$ cat src/rtl/modacc_frame.sv
// Frame accumulator: sums valid residues modulo MOD over FRAME_LEN samples (or until flush)
// and emits one registered result pulse per frame, together with the frame's sample count.
module modacc_frame #(
  parameter logic [34:0] MOD       = 35'h4_0008_0001,
  parameter int unsigned FRAME_LEN = 256,
  parameter int unsigned CNT_W     = 16
) (
  input  logic             clk,
  input  logic             rst_n,
  input  logic             i_acc_vld,
  input  logic [34:0]      i_acc_din,
  input  logic             i_acc_flush,
  output logic             o_acc_vldout,
  output logic [34:0]      o_acc_dout,
  output logic [CNT_W-1:0] o_acc_len,
  output logic             o_acc_busy
);

  localparam int unsigned DW = 35;
  localparam int unsigned NW = CNT_W + 1;

  typedef enum logic {S_EMPTY, S_FILL} state_e;

  state_e           state_q, state_d;
  logic [DW-1:0]    acc_q, acc_d;
  logic [CNT_W-1:0] cnt_q, cnt_d;
  logic             vldout_q, vldout_d;
  logic [DW-1:0]    dout_q, dout_d;
  logic [CNT_W-1:0] len_q, len_d;

  logic [DW-1:0]    x_c;
  logic [DW:0]      s_c;
  logic [DW-1:0]    r_c;
  logic [NW-1:0]    n_c;
  logic             close_c;

  // Pre-reduce the sample, add to the running sum, reduce once more; decide frame close.
  always_comb begin
    x_c      = (i_acc_din >= MOD) ? DW'(i_acc_din - MOD) : i_acc_din;
    s_c      = {1'b0, acc_q} + (i_acc_vld ? {1'b0, x_c} : (DW+1)'(0));
    r_c      = (s_c >= {1'b0, MOD}) ? DW'(s_c - {1'b0, MOD}) : DW'(s_c);
    n_c      = NW'(cnt_q) + NW'(i_acc_vld);
    close_c  = (i_acc_vld && (n_c == NW'(FRAME_LEN))) || (i_acc_flush && (n_c != '0));

    acc_d    = acc_q;
    cnt_d    = cnt_q;
    state_d  = state_q;
    vldout_d = 1'b0;
    dout_d   = '0;
    len_d    = '0;

    if (close_c) begin
      vldout_d = 1'b1;
      dout_d   = r_c;
      len_d    = CNT_W'(n_c);
      acc_d    = '0;
      cnt_d    = '0;
      state_d  = S_EMPTY;
    end else if (i_acc_vld) begin
      acc_d    = r_c;
      cnt_d    = CNT_W'(n_c);
      state_d  = S_FILL;
    end
  end

  // Single state/output register; reset discards any partial frame.
  always_ff @(posedge clk) begin
    if (!rst_n) begin
      state_q  <= S_EMPTY;
      acc_q    <= '0;
      cnt_q    <= '0;
      vldout_q <= 1'b0;
      dout_q   <= '0;
      len_q    <= '0;
    end else begin
      state_q  <= state_d;
      acc_q    <= acc_d;
      cnt_q    <= cnt_d;
      vldout_q <= vldout_d;
      dout_q   <= dout_d;
      len_q    <= len_d;
    end
  end

  assign o_acc_vldout = vldout_q;
  assign o_acc_dout   = dout_q;
  assign o_acc_len    = len_q;
  assign o_acc_busy   = (state_q == S_FILL);

endmodule
$ cat config.mk
export PLATFORM = ihp-sg13g2
export DESIGN_NAME = modacc_frame
export DESIGN_NICKNAME = d
export VERILOG_FILES = /design/src/rtl/modacc_frame.sv
export SDC_FILE = /design/constraint.sdc
export NUM_CORES = 1
export LEC_CHECK = 0
export BUFFER_PORTS_ARGS = -buffer_cell sg13g2_buf_1
export CAP_MARGIN = 20
export CORE_MARGIN = 20
export CORE_UTILIZATION = 57
export DETAILED_ROUTE_END_ITERATION = 7
export PLACE_DENSITY_LB_ADDON = 0.08
export SYNTH_ARGS = -nofsm -noshare
export SYNTH_HDL_FRONTEND = slang
export SYNTH_SLANG_ARGS = --single-unit
$ cat constraint.sdc
create_clock -name clk -period 4.3 [get_ports clk]
set_input_delay 0.43 -clock clk [delete_from_list [all_inputs] [get_ports clk]]
set_output_delay 0.43 -clock clk [all_outputs]
set_load 0.01 [all_outputs]
# Word level (Yosys, flattened, before mapping)
# Cells that the tools add are included.
[classes]
n_addsub = 4
n_lt_le_gt_ge = 2
eq_ne = 1
muxes = 4
bitwise = 1
reduce_logical = 6
[op_table]
columns = ["op", "count"]
rows = [
  ["$mux W35", 3],
  ["$sub A35 B35 Y35 const B", 2],
  ["$add A35 B35 Y36", 1],
  ["$ge A36 B35 Y1 const B", 1],
  ["$ge A35 B35 Y1 const B", 1],
  ["$add A16 B1 Y17", 1],
  ["$eq A17 B9 Y1 const B", 1],
  ["$reduce_bool A17 Y1", 1],
  ["$logic_and A1 B1 Y1", 2],
  ["$reduce_and A2 Y1", 1],
  ["$reduce_or A2 Y1", 1],
  ["$logic_or A1 B1 Y1", 1],
  ["$mux W1", 1],
  ["$not A1 Y1", 1],
]
[totals]
regBits = 104
out_inout_bits = 53
word_cells = 24

# Longest topological paths before layout
# Gate-level depths: netlist of the first run.
[logic_depth]
depth_word = 6
ltp_mapped = 34

# Worst setup path before layout of the first run
# OpenSTA, ideal clock, no wires.
[synth_path]
kind = "input to register"
from = "in i_acc_din[1]"
to = "reg acc_q[1]"
setup_ns = 0.127
t_arrival_ns = 4.059
required_ns = 4.173
path_slack_ns = 0.114
path_stages = 32
cell_sequence = "buf_8 > or4_1 > buf_4 > or2_1 > buf_2 > or4_1 > buf_1 > buf_4 > a21oi_1 > buf_2 > mux2_1 > xnor2_1 > nor4_1 > o21ai_1 > buf_2 > nor4_1 > a22oi_1 > buf_1 > xnor2_1 > nand4_1 > nor4_2 > nand4_1 > buf_2 > nor4_1 > nor4_2 > buf_8 > nor2_2 > o21ai_1 > a221oi_1 > xnor2_1 > or3_1 > a21oi_1"
[synth_via]
elab_chain_cells = 6
word_cells_on_any_way = 8
[synth_lines]
columns = ["item", "line", "source"]
rows = [
  ["start: declaration", "11", "input logic [34:0] i_acc_din,"],
  ["$sub A35 B35 Y35 or $ge A35 B35 Y1 (tied branches)", "39", "x_c = (i_acc_din >= MOD) ? DW'(i_acc_din - MOD) : i_acc_din;"],
  ["$mux W35 *", "39", ""],
  ["$mux W35 *", "40", "s_c = {1'b0, acc_q} + (i_acc_vld ? {1'b0, x_c} : (DW+1)'(0));"],
  ["$add A35 B35 Y36 *", "40", ""],
  ["$sub A35 B35 Y35 or $ge A36 B35 Y1 (tied branches)", "41", "r_c = (s_c >= {1'b0, MOD}) ? DW'(s_c - {1'b0, MOD}) : DW'(s_c);"],
  ["$mux W35 *", "41", ""],
  ["end signal: assignment", "70", "acc_q <= '0;"],
  ["end signal: assignment", "77", "acc_q <= acc_d;"],
  ["end: declaration", "25", "logic [DW-1:0] acc_q, acc_d;"],
]
# Mark *: on every way between the ends. The rest lies on a longest branch, timed or not.
# A chain may end at the register's enable or synchronous reset.

# Worst setup path after layout of the first run
[layout_path]
from = "in i_acc_din[4]"
to = "reg acc_q[13]"
# Same word-level chain as after synthesis.

==> results.txt, run 1 <==
----------------------------------------------------
[Outcome]
  Outcome ... finished, violations left
  Violated checks ... fanout limit

[Worst setup path]
  Worst setup path endpoint ... acc_q[13]
  Data required time at the worst endpoint ... 4.47 ns
  Type of origin of the critical path ... primary input
  Total buffers and inverters traversed by the critical path ... 6
  Critical path fanouts, max ... 8
  Kind of cell adding the most delay to the critical path ... simple AND/OR/NAND/NOR gates
  Number of logic stages on the critical path including buffering ... 28
  Startpoint-to-endpoint class of the critical path ... in -> reg
  Start point of the critical path ... i_acc_din[4]
  Capture instance of the worst register-to-register path ... acc_q[13]
  Reg-to-reg critical path startpoint ... acc_q[7]
  Setup crit end kind ... register
  Worst R2R Path Depth ... 25
  Arrival time at the worst endpoint ... about 4.5 ns
  FF-to-FF setup slack ... approximately 0.57 ns
  Cell mode on critical path ... sg13g2_buf_2
  Cell with the largest stage delay on the worst path ... sg13g2_or4_1
  Slowest cell delay on critical path ... about 0.27 ns

[Power]
  Overall power consumption ... between 2 and 3 mW
  Part of the power in combinational logic ... between 20% and 30%
  Internal cell power ... 2.15 mW
  Power share of the sequential group ... between 40% and 50%
  Power per standard cell area ... around 110 nW/µm²
  Leakage power ... slightly below 700 nW
  Maximum ir drop on the vdd rail ... 0.00321 V
  NetSw ... roughly 690 µW
  Fraction of power spent switching nets ... between 20% and 30%
  Clock network power share ... a little under a third

[STA]
  Final Cycle Share ... roughly 99%
  Setup repair after global routing missed its margin ... true
  Count of endpoints failing setup in the final report ... 0
  Number of max-fanout violations in the final report ... 1
  Tmin final ... 4.27 ns
  Count of final max-slew check failures ... 0
  Worst-Margin Slew ... 0.401 ns
  Hold violation total from the final report ... 0
  Setup skew after layout ... about 0.015 ns
  Max-Slew Margin vs Limit ... 84.0%
  Peak Freq ... roughly 0.23 GHz

[Die]
  Area inside the core boundary ... roughly 35000 µm²
  Overall die height ... 229 µm
  Number of primary I/O pins ... between 90 and 100
  Tap Count ... 0
  Starting density of the core ... 58.2%
  Std cell rows ... 49
  Die area ... ~52000 µm²
  Horiz. Die Dim ... roughly 230 µm

[CTS]
  TritonCTS Sinks ... 104
  H-tree depth reported by CTS ... 4
  CTS tree ... done
  Number of buffers inserted during clock tree synthesis ... 17
  Root buffer selected by CTS ... sg13g2_buf_8
  CTS clock-pin slew for the worst setup and hold paths ... 0.03 ns
  Number of hold-repair buffers added at the cts stage ... 0
  Buffers from clock root to sink, at most ... 2
  Clock latency on the worst-skew pair ... slightly above 0.3 ns

[Yosys]
  Combinational family with the most area after synthesis ... simple AND/OR/NAND/NOR gates
  Netlist Area Pre-Place ... just over 20000 µm²
  Simple-gate share of the synthesized area ... approximately 35%
  #FFs+latches synth ... between 100 and 150
  Compound-Gate Fraction of Synth Area ... 17.8%
  Proportion of synthesized area in mux cells ... 2.51%
  Seq/Total Area, Yosys ... ~25%
  Top FF cell, synth ... sg13g2_dfrbpq_1
  Cell count after synthesis ... between 1500 and 2000
  Synth warn ... 1
  Distinct cells, synth ... 36
  Syn avg cell area ... ~12 µm²
  Fraction of synthesized cell area in xor and xnor cells ... under 10%

[Layout]
  Antenna diode count ... 0
  Count of nets after finishing ... about 2300
  Fraction of layout instances using a drive strength above 1 ... under 10%
  Final core utilization ... about 73%
  Synth-to-Final Area Change ... 26.0%
  Total of fill cells in the finished design ... around 1800

[Routing]
  Detailed-route via count ... 13800
  Number of vias per cell ... a little over 6
  Routed wire per std cell ... between 20 and 25 µm
  DRT antenna net count ... 0
  DRC violations left ... 0
  DRT iter0 DRCs ... around 1000
  Number of optimization iterations in the first detailed-route pass ... 5
  Overall routed net length ... around 52 mm

[Flow run]
  Max_cap viols ... 0

[GRT]
  Pin count of the biggest net entering global routing ... 17
  Overall track demand over capacity in global routing ... between 10% and 20%
  Remaining Overflow, GRT ... 0
  Antenna violations before repair ... 0
  Vias in the first global route ... about 13000
  First-pass GRT wire length ... 79.7 mm

[Placement]
  Buffers on Ports ... 91
  Half-perimeter wire length of the detailed placement result ... 41.3 mm
  Final Wtd Congestion ... between 0.5 and 0.6

[Min path]
  Min-delay worst type ... reg -> reg

----------------------------------------------------
worst register-to-register path, stage delays in order (launching register included):
cell,delay (ns)
sg13g2_dfrbpq_1,0.23
sg13g2_buf_1,0.15
sg13g2_inv_1,0.16
sg13g2_nand3_1,0.14
sg13g2_nor3_1,0.11
sg13g2_nand3_1,0.11
sg13g2_nand4_1,0.06
sg13g2_buf_2,0.10
sg13g2_or4_1,0.14
sg13g2_nand4_1,0.14
sg13g2_a21o_2,0.21
sg13g2_a21oi_2,0.12
sg13g2_a221oi_1,0.10
sg13g2_or3_1,0.16
sg13g2_or3_1,0.16
sg13g2_xnor2_1,0.23
sg13g2_nor4_2,0.11
sg13g2_nor4_2,0.24
sg13g2_buf_2,0.15
sg13g2_buf_8,0.09
sg13g2_nand4_1,0.14
sg13g2_mux2_1,0.16
sg13g2_nand2_1,0.08
sg13g2_xor2_1,0.12
sg13g2_nand3b_1,0.11
sg13g2_a21oi_1,0.10
stage by stage:
step	instance area (µm²)	std cells	hold WS, ns	setup TNS [ns]	setup slack (ns)
after floorplan	21000	1780	0.300	0	0.114
after global placement	23800	2176	0.285	-12.75	-0.316
after detailed placement	23800	2176	0.299	-18.61	-0.416
after CTS	24600	2205	0.312	0	0.00399
after global routing	25500	2268	0.330	-2.62	-0.151
final	25500	2268	0.308	0	0.0288
synthesized netlist by cell type, types with 33 or more instances:
master	n	area [µm²]
sg13g2_nor2_1	241	1750
sg13g2_nand2_1	157	1140
sg13g2_buf_1	134	973
sg13g2_o21ai_1	127	1150
sg13g2_a21oi_1	109	989
sg13g2_dfrbpq_1	104	5090
sg13g2_xnor2_1	98	1420
sg13g2_inv_1	71	386
sg13g2_nor3_1	63	572
sg13g2_nand3_1	49	445
sg13g2_nand4_1	48	523
sg13g2_and2_1	44	399
sg13g2_a221oi_1	42	610
sg13g2_buf_2	42	381
sg13g2_or2_1	34	308
sg13g2_a22oi_1	33	358
routing by layer:
layer	vias to the layer above	routed length, µm	track usage (%)
Metal3	734	22900	20.4
Metal1	6841	-	-
Metal2	6179	25500	31.4
Metal5	-	50	0
Metal4	12	3940	0.456
power groups by stage:
stage | logic, mW | registers (mW) | clock network [mW]
2_1_floorplan | 0.366 | 1.37 | 0
3_3_place_gp | 0.531 | 1.38 | 0
3_5_place_dp | 0.541 | 1.38 | 0
4_1_cts | 0.547 | 1.36 | 0.907
5_1_grt | 0.638 | 1.37 | 0.947
6_report | 0.582 | 1.37 | 0.893
logic make-up (layout without fill, tap and decap cells):
logic type | Yosys count | after routing
compound gates | 349 | 349
xor+xnor | 130 | 130
buf+inv | 272 | 760
flops | 104 | 104
mux | 28 | 28
other cells | 1 | 104
simple gates | 793 | 793
sequential cells by signal, summed over array words and instances, names as in the netlist:
name          cells
acc_q            35
cnt_q            16
o_acc_busy        1
o_acc_dout       35
o_acc_len        16
o_acc_vldout      1
layout by cell type (no fill, tap or decap), types with 27 or more instances in the layout:
cell type,count
sg13g2_nor2_1,237
sg13g2_a21oi_1,98
sg13g2_nand3_1,49
sg13g2_a221oi_1,42
sg13g2_nor3_1,56
sg13g2_mux2_1,27
sg13g2_a22oi_1,33
sg13g2_a21o_1,29
sg13g2_inv_1,79
sg13g2_xnor2_1,98
sg13g2_buf_2,68
sg13g2_nand2_1,152
sg13g2_xor2_1,32
sg13g2_dfrbpq_1,104
sg13g2_nand2b_1,31
sg13g2_or2_1,32
sg13g2_o21ai_1,127
sg13g2_tiehi,104
sg13g2_and2_1,44
sg13g2_buf_1,573
sg13g2_nand4_1,48
worst min-delay path by stage:
stage                     cells after the start       start          to
after global placement                        2  o_acc_busy  o_acc_busy
final                                         2  o_acc_busy  o_acc_busy
after floorplan                               2  o_acc_busy  o_acc_busy
after global routing                          2   acc_q[29]   acc_q[29]
after CTS                                     2  o_acc_busy  o_acc_busy
after detailed placement                      2  o_acc_busy  o_acc_busy
repair_timing:
action,in CTS,in global routing
pin swaps,3,85
gates resized for setup,1,87
setup buffers,4,64
gates cloned,0,0
endpoints found under the setup margin,32,68
layout make-up:
type                    instances  area, µm²  area share [%]
clock buffers                  17        749            2.93
clock inverters                 8       43.5           0.170
inverters                      71        386            1.51
multi-input cells            1300      13300            51.9
flip-flops and latches        104       5090            19.9
tie cells                     104        755            2.95
repair buffers                664       5250            20.5
(Power assumes the default switching activity.)
==> run 2, diff against run 1 <==
- PLACE_DENSITY: unset -> 0.87
- PLACE_DENSITY_LB_ADDON: 0.08 -> unset
==> run 2 against run 1 <==
Against the previous run:
- the flow finishes with violations (fanout limit, setup timing)
- critical path depth rose by 12
- sequential power barely moved
- clock power fell by 1%
- critical path type unchanged
- largest cell class unchanged
==> results.txt, run 2 (synthesis gave the netlist of run 1 again) <==
----------------------------------------------------
[Power]
  NetSw ... 700 µW
  Part of the power in combinational logic ... 20.9%
  Clock network power share ... 31.0%
  Power share of the sequential group ... between 40% and 50%
  Fraction of power spent switching nets ... roughly 25%
  Maximum ir drop on the vdd rail ... about 0.0035 V
  Internal cell power ... 2.14 mW
  Leakage power ... between 700 and 800 nW
  Power per standard cell area ... ~110 nW/µm²
  Overall power consumption ... around 2.8 mW

[Routing]
  DRT iter0 DRCs ... roughly 1900
  Overall routed net length ... between 50 and 60 mm
  Detailed-route via count ... 14800
  Routed wire per std cell ... around 25 µm
  DRT antenna net count ... 0
  Total Metal4 wirelength after detailed routing ... ~9.4 mm
  Metal3 wire length ... 22.5 mm
  DR top layer ... Metal5
  Number of vias per cell ... ~6.6
  Wl on Metal2 ... 24.8 mm
  DRC violations left ... 0
  Number of optimization iterations in the first detailed-route pass ... 6

[STA]
  Hold violation total from the final report ... 0
  Worst-Margin Slew ... 0.320 ns
  Post-route setup TNS ... -3.48 ns
  Slack of the critical path ... -0.252 ns
  Final Cycle Share ... 106%
  Number of max-fanout violations in the final report ... 1
  Peak Freq ... 0.220 GHz
  Setup skew after layout ... about 0.0077 ns
  Max-Slew Margin vs Limit ... between 80% and 90%
  Tmin final ... roughly 4.6 ns
  Count of final max-slew check failures ... 0
  Setup repair after global routing missed its margin ... true
  Count of endpoints failing setup in the final report ... 50

[Worst setup path]
  FF-to-FF setup slack ... around 0.26 ns
  Setup crit end kind ... register
  Cell mode on critical path ... sg13g2_buf_1
  Startpoint-to-endpoint class of the critical path ... in -> reg
  Type of origin of the critical path ... primary input
  Arrival time at the worst endpoint ... approximately 4.7 ns
  Slowest cell delay on critical path ... between 0.2 and 0.3 ns
  Critical path fanouts, max ... 6
  Cell with the largest stage delay on the worst path ... sg13g2_or4_1
  Data required time at the worst endpoint ... approximately 4.5 ns

[CTS]
  H-tree depth reported by CTS ... 4
  Clock latency on the worst-skew pair ... 0.31 ns
  Buffers from clock root to sink, at most ... 2
  TritonCTS Sinks ... roughly 100
  CTS clock-pin slew for the worst setup and hold paths ... 0.03 ns
  Root buffer selected by CTS ... sg13g2_buf_8
  CTS tree ... done
  Number of buffers inserted during clock tree synthesis ... 17

[Die]
  Overall die height ... around 230 µm
  Starting density of the core ... between 50% and 60%
  Tap Count ... 0
  Number of primary I/O pins ... just over 90
  Horiz. Die Dim ... approximately 230 µm
  Std cell rows ... ~50
  Die area ... 52300 µm²
  Area inside the core boundary ... 34900 µm²

[Layout]
  Total of fill cells in the finished design ... about 1500
  Synth-to-Final Area Change ... 24.7%
  Antenna diode count ... 0
  Count of nets after finishing ... around 2300
  Commonest cells after routing, fill and taps aside ... 576 x sg13g2_buf_1, 239 x sg13g2_nor2_1, 150 x sg13g2_nand2_1, 127 x sg13g2_o21ai_1
  Fraction of layout instances using a drive strength above 1 ... 6.89%
  Most common library cell in the layout ignoring fill and taps ... sg13g2_buf_1

[Placement]
  Final Wtd Congestion ... between 0.5 and 0.6
  Buffers on Ports ... slightly above 90
  Half-perimeter wire length of the detailed placement result ... 40.2 mm

[GRT]
  Vias in the first global route ... ~13000
  First-pass GRT wire length ... about 80 mm
  Pin count of the biggest net entering global routing ... 17
  Overall track demand over capacity in global routing ... between 10 and 15%
  Remaining Overflow, GRT ... 0
  Antenna violations before repair ... 0

[Min path]
  Min-delay worst type ... reg -> reg

[Outcome]
  Outcome ... finished, violations left
  Violated checks ... fanout limit, setup timing

[Flow run]
  Max_cap viols ... 0

----------------------------------------------------
## run 2: cell count changes in the layout (fill, tap and decap cells not counted), moves of 2 or more
cell	delta
sg13g2_buf_1	+3
sg13g2_buf_2	-15
sg13g2_buf_4	-2
sg13g2_buf_8	-2
sg13g2_nand2_1	-2
sg13g2_nand2_2	+2
sg13g2_nor2_1	+2
sg13g2_nor2_2	-2
sg13g2_nor3_1	+5
sg13g2_nor3_2	-5
## run 2: layout make-up
type	count	area [µm²]	share of cell area, %
inverters	71	388	1.54
clock inverters	8	43.5	0.172
tie cells	104	755	2.99
multi-input cells	1300	13200	52.4
repair buffers	647	5010	19.8
flip-flops and latches	104	5090	20.2
clock buffers	17	749	2.96
## run 2: path summary, 6_finish.rpt
check / startpoint / end / cells past startpoint
setup reg to reg: acc_q[0] / acc_q[22] / 35
setup / recovery: i_acc_din[6] / acc_q[22] / 40
hold reg to reg: o_acc_busy / o_acc_busy / 2
hold / removal: o_acc_busy / o_acc_busy / 2
## run 2: worst max-delay path: cells and delay by family
| kind | cells | cell delay, ns |
|---|---|---|
| buf+inv | 24 | 2.14 |
| compound gates | 7 | 0.90 |
| simple gates | 6 | 0.77 |
| xor+xnor | 2 | 0.34 |
| mux | 1 | 0.14 |
## run 2: repair_timing
| action | CTS | global route |
|---|---|---|
| setup buffers | 2 | 97 |
| hold endpoints to repair | 0 | 0 |
| cloned | 0 | 0 |
| resized for setup | 0 | 72 |
| endpoints found under the setup margin | 2 | 65 |
| hold buffers | 0 | 0 |
| pin swaps | 2 | 77 |
## run 2: per-layer routing
| layer | GRT usage, % | vias to the layer above |
|---|---|---|
| Metal1 | - | 6813 |
| Metal2 | 32.3 | 6472 |
| Metal3 | 18.6 | 1455 |
| Metal4 | 1.64 | 41 |
| Metal5 | 0.0334 | - |
## run 2: per-stage QoR
stage / cell area, µm² / cells / setup WS, ns / hold WS, ns / utilization, %
after floorplan: 21000 / 1780 / 0.114 / 0.300 / -
after detailed placement: 23400 / 2128 / -0.305 / 0.289 / 67.1
after global placement: 23400 / 2128 / -0.175 / 0.287 / 67.1
final: 25300 / 2251 / -0.252 / 0.313 / 72.5
after global routing: 25300 / 2251 / -0.361 / 0.344 / 72.5
after CTS: 24200 / 2155 / -0.00318 / 0.315 / 69.5
## run 2: power by group through the flow
stage / combinational [mW] / sequential, mW / clock [mW]
3_5_place_dp: 0.527 / 1.38 / 0
4_1_cts: 0.535 / 1.37 / 0.895
3_3_place_gp: 0.509 / 1.38 / 0
5_1_grt: 0.641 / 1.37 / 0.933
2_1_floorplan: 0.366 / 1.37 / 0
6_report: 0.593 / 1.37 / 0.882
==> run 3, diff against run 2 <==
- ABC_AREA: unset -> 1
- CORE_UTILIZATION: 57 -> 54
==> run 3 against run 2 <==
Against the previous run:
- the flow finishes with violations (fanout limit)
- clock-buffer cell count unchanged
- setup slack improved by 0.39 ns
- sequential cell count unchanged
- critical path type unchanged
- largest cell class unchanged
==> results.txt, run 3 <==
----------------------------------------------------
[CTS]
  Clock latency on the worst-skew pair ... 0.31 ns
  Buffers from clock root to sink, at most ... 2
  H-tree depth reported by CTS ... 4
  Number of buffers inserted during clock tree synthesis ... 17
  TritonCTS Sinks ... 104
  Root buffer selected by CTS ... sg13g2_buf_8
  Number of hold-repair buffers added at the cts stage ... 0
  CTS clock-pin slew for the worst setup and hold paths ... about 0.030 ns
  CTS tree ... done

[Routing]
  Routed wire per std cell ... 19.3 µm
  DRT antenna net count ... 0
  Number of vias per cell ... between 5 and 6
  Number of optimization iterations in the first detailed-route pass ... 5
  Detailed-route via count ... ~6500
  Overall routed net length ... roughly 24 mm
  DRT iter0 DRCs ... 381
  DRC violations left ... 0

[Worst setup path]
  FF-to-FF setup slack ... 0.92 ns
  Type of origin of the critical path ... primary input
  Critical path fanouts, max ... 8
  Reg-to-reg critical path startpoint ... acc_q[0]
  Cell with the largest stage delay on the worst path ... sg13g2_nand3_1
  Data required time at the worst endpoint ... 4.48 ns
  Setup crit end kind ... register
  Arrival time at the worst endpoint ... approximately 4.3 ns
  Startpoint-to-endpoint class of the critical path ... in -> reg
  Slowest cell delay on critical path ... 0.19 ns
  Capture instance of the worst register-to-register path ... acc_q[28]
  Worst R2R Path Depth ... 34

[Flow run]
  Max_cap viols ... 0

[Die]
  Starting density of the core ... a little under three fifths
  Die area ... approximately 37000 µm²
  Horiz. Die Dim ... 191 µm
  Tap Count ... 0
  Std cell rows ... 39
  Number of primary I/O pins ... 92
  Overall die height ... about 190 µm
  Area inside the core boundary ... between 20000 and 25000 µm²

[Yosys]
  Distinct cells, synth ... 34
  Ranking of synthesized cells by instance count ... 163 x sg13g2_nor2_1, 152 x sg13g2_nand2_1, 120 x sg13g2_inv_1
  Cell count after synthesis ... between 900 and 1000
  Share of Yosys cell area claimed by the top area cell type ... between 40% and 50%
  Seq/Total Area, Yosys ... 41.2%
  Top FF cell, synth ... sg13g2_dfrbpq_1
  #FFs+latches synth ... 104
  Top cell type by total area after synthesis ... sg13g2_dfrbpq_1
  Netlist Area Pre-Place ... approximately 12000 µm²
  Syn avg cell area ... between 10 and 15 µm²
  Synth top area cells ... sg13g2_dfrbpq_1 41%, sg13g2_nor2_1 9.6%, sg13g2_nand2_1 8.9%
  Synth warn ... 1
  Cell with the most instances after synthesis ... sg13g2_nor2_1

[GRT]
  Vias in the first global route ... around 6300
  Overall track demand over capacity in global routing ... roughly 8.8%
  Antenna violations before repair ... 0
  Pin count of the biggest net entering global routing ... 17
  Remaining Overflow, GRT ... 0
  First-pass GRT wire length ... approximately 38 mm

[STA]
  Max-Slew Margin vs Limit ... roughly 87%
  Peak Freq ... about 0.24 GHz
  Count of endpoints failing setup in the final report ... 0
  Slack of the critical path ... 0.136 ns
  Hold violation total from the final report ... 0
  Hold Worst Slack ... ~0.31 ns
  Final Cycle Share ... 96.8%
  Worst-Margin Slew ... roughly 0.33 ns
  Count of final max-slew check failures ... 0
  Setup skew after layout ... 0.0136 ns
  Number of max-fanout violations in the final report ... 1
  Tmin final ... between 4 and 5 ns

[Min path]
  Min-delay worst type ... reg -> reg
  Destination of the worst hold path ... o_acc_busy
  Origin of the worst min-delay path ... o_acc_busy
  Worst Hold Path Cells ... 2

[Layout]
  Final core utilization ... 68.0%
  Commonest cells after routing, fill and taps aside ... 162 x sg13g2_buf_1, 154 x sg13g2_nor2_1, 131 x sg13g2_nand2_1, 128 x sg13g2_inv_1
  Fraction of layout instances using a drive strength above 1 ... ~8.3%
  Area taken by multi-input logic gates ... 6450 µm²
  Total of fill cells in the finished design ... roughly 1200
  Antenna diode count ... 0
  Most common library cell in the layout ignoring fill and taps ... sg13g2_buf_1
  Area of all sequential standard cells ... around 5100 µm²
  Final instance area ... about 15000 µm²
  Count of nets after finishing ... around 1300
  Synth-to-Final Area Change ... 22.2%

[Power]
  Leakage power ... approximately 510 nW
  Power per standard cell area ... between 150 and 200 nW/µm²
  Overall power consumption ... between 2 and 3 mW
  Maximum ir drop on the vdd rail ... roughly 0.0085 V

[Placement]
  Final Wtd Congestion ... 0.523
  Half-perimeter wire length of the detailed placement result ... between 15 and 20 mm
  Place WS ... -0.162 ns
  Placed instance area ... around 14000 µm²
  Buffers on Ports ... 91

[Outcome]
  Outcome ... finished, violations left
  Violated checks ... fanout limit

----------------------------------------------------
[run 3: cell count changes after synthesis, moves of 33 or more]
cell             previous run  this run
sg13g2_buf_1              134        13
sg13g2_nor2_1             241       163
sg13g2_o21ai_1            127        68
sg13g2_xnor2_1             98        41
sg13g2_inv_1               71       120
sg13g2_nor3_1              63        14
sg13g2_a21oi_1            109        61
sg13g2_nand4_1             48         6
sg13g2_a221oi_1            42         2
sg13g2_buf_2               42         5
sg13g2_or2_1               34         1
[run 3: cell type report]
| class | count | area share, % |
|---|---|---|
| flip-flops and latches | 104 | 33.7 |
| repair buffers | 179 | 8.89 |
| clock buffers | 17 | 4.96 |
| clock inverters | 8 | 0.288 |
| inverters | 123 | 4.49 |
| tie cells | 104 | 4.99 |
| multi-input cells | 702 | 42.7 |
[run 3: logic make-up (layout without fill, tap and decap cells)]
| family | after synthesis | after routing | share of synthesized area [%] |
|---|---|---|---|
| xor gates and xnor gates | 63 | 63 | 7.39 |
| AOI/OAI and AO/OA | 148 | 148 | 11.4 |
| and+or+nand+nor | 491 | 491 | 32.3 |
| DFF | 104 | 104 | 41.2 |
| other | 1 | 104 | 0.0587 |
| buffers and inverters | 149 | 327 | 7.67 |
[run 3: per-stage QoR]
| stage | std cells | TNS, ns |
|---|---|---|
| floorplan | 1059 | 0 |
| global placement | 1190 | 0 |
| detailed placement | 1190 | -5.53 |
| CTS | 1215 | 0 |
| global route | 1237 | -4.17 |
| finish | 1237 | 0 |
[run 3: worst max path at each step]
stage	slack, ns	to	from	cells after the start
final	0.14	acc_q[28]	i_acc_din[24]	40
after global routing	-0.13	acc_q[19]	i_acc_din[4]	41
after CTS	0.14	acc_q[19]	i_acc_din[27]	42
after detailed placement	-0.16	acc_q[19]	i_acc_din[27]	42
after global placement	0.03	acc_q[19]	i_acc_din[0]	45
after floorplan	0.36	acc_q[27]	i_acc_din[14]	37
[run 3: worst max-delay path, delay by kind of cell]
| kind | cells | cell delay [ns] |
|---|---|---|
| simple gates | 31 | 2.89 |
| compound gates | 3 | 0.34 |
| buf+inv | 5 | 0.52 |
| xor+xnor | 1 | 0.12 |
[run 3: what timing repair did]
action | CTS | global route
setup endpoints to repair | 0 | 69
setup buffers | 0 | 22
resized for setup | 0 | 48
[run 3: routing by layer]
metal   vias to the layer above  wire, µm  GRT usage [%]
Metal5                        -         5              0
Metal4                        2      1180          0.320
Metal2                     2795     13100           23.2
Metal1                     3541         -              -
Metal3                      171      9490           13.0
[run 3: power breakdown]
| part | total [mW] | internal [mW] | switching, mW |
|---|---|---|---|
| clock | 0.843 | 0.563 | 0.280 |
| combinational | 0.360 | 0.135 | 0.225 |
| sequential | 1.39 | 1.37 | 0.0148 |
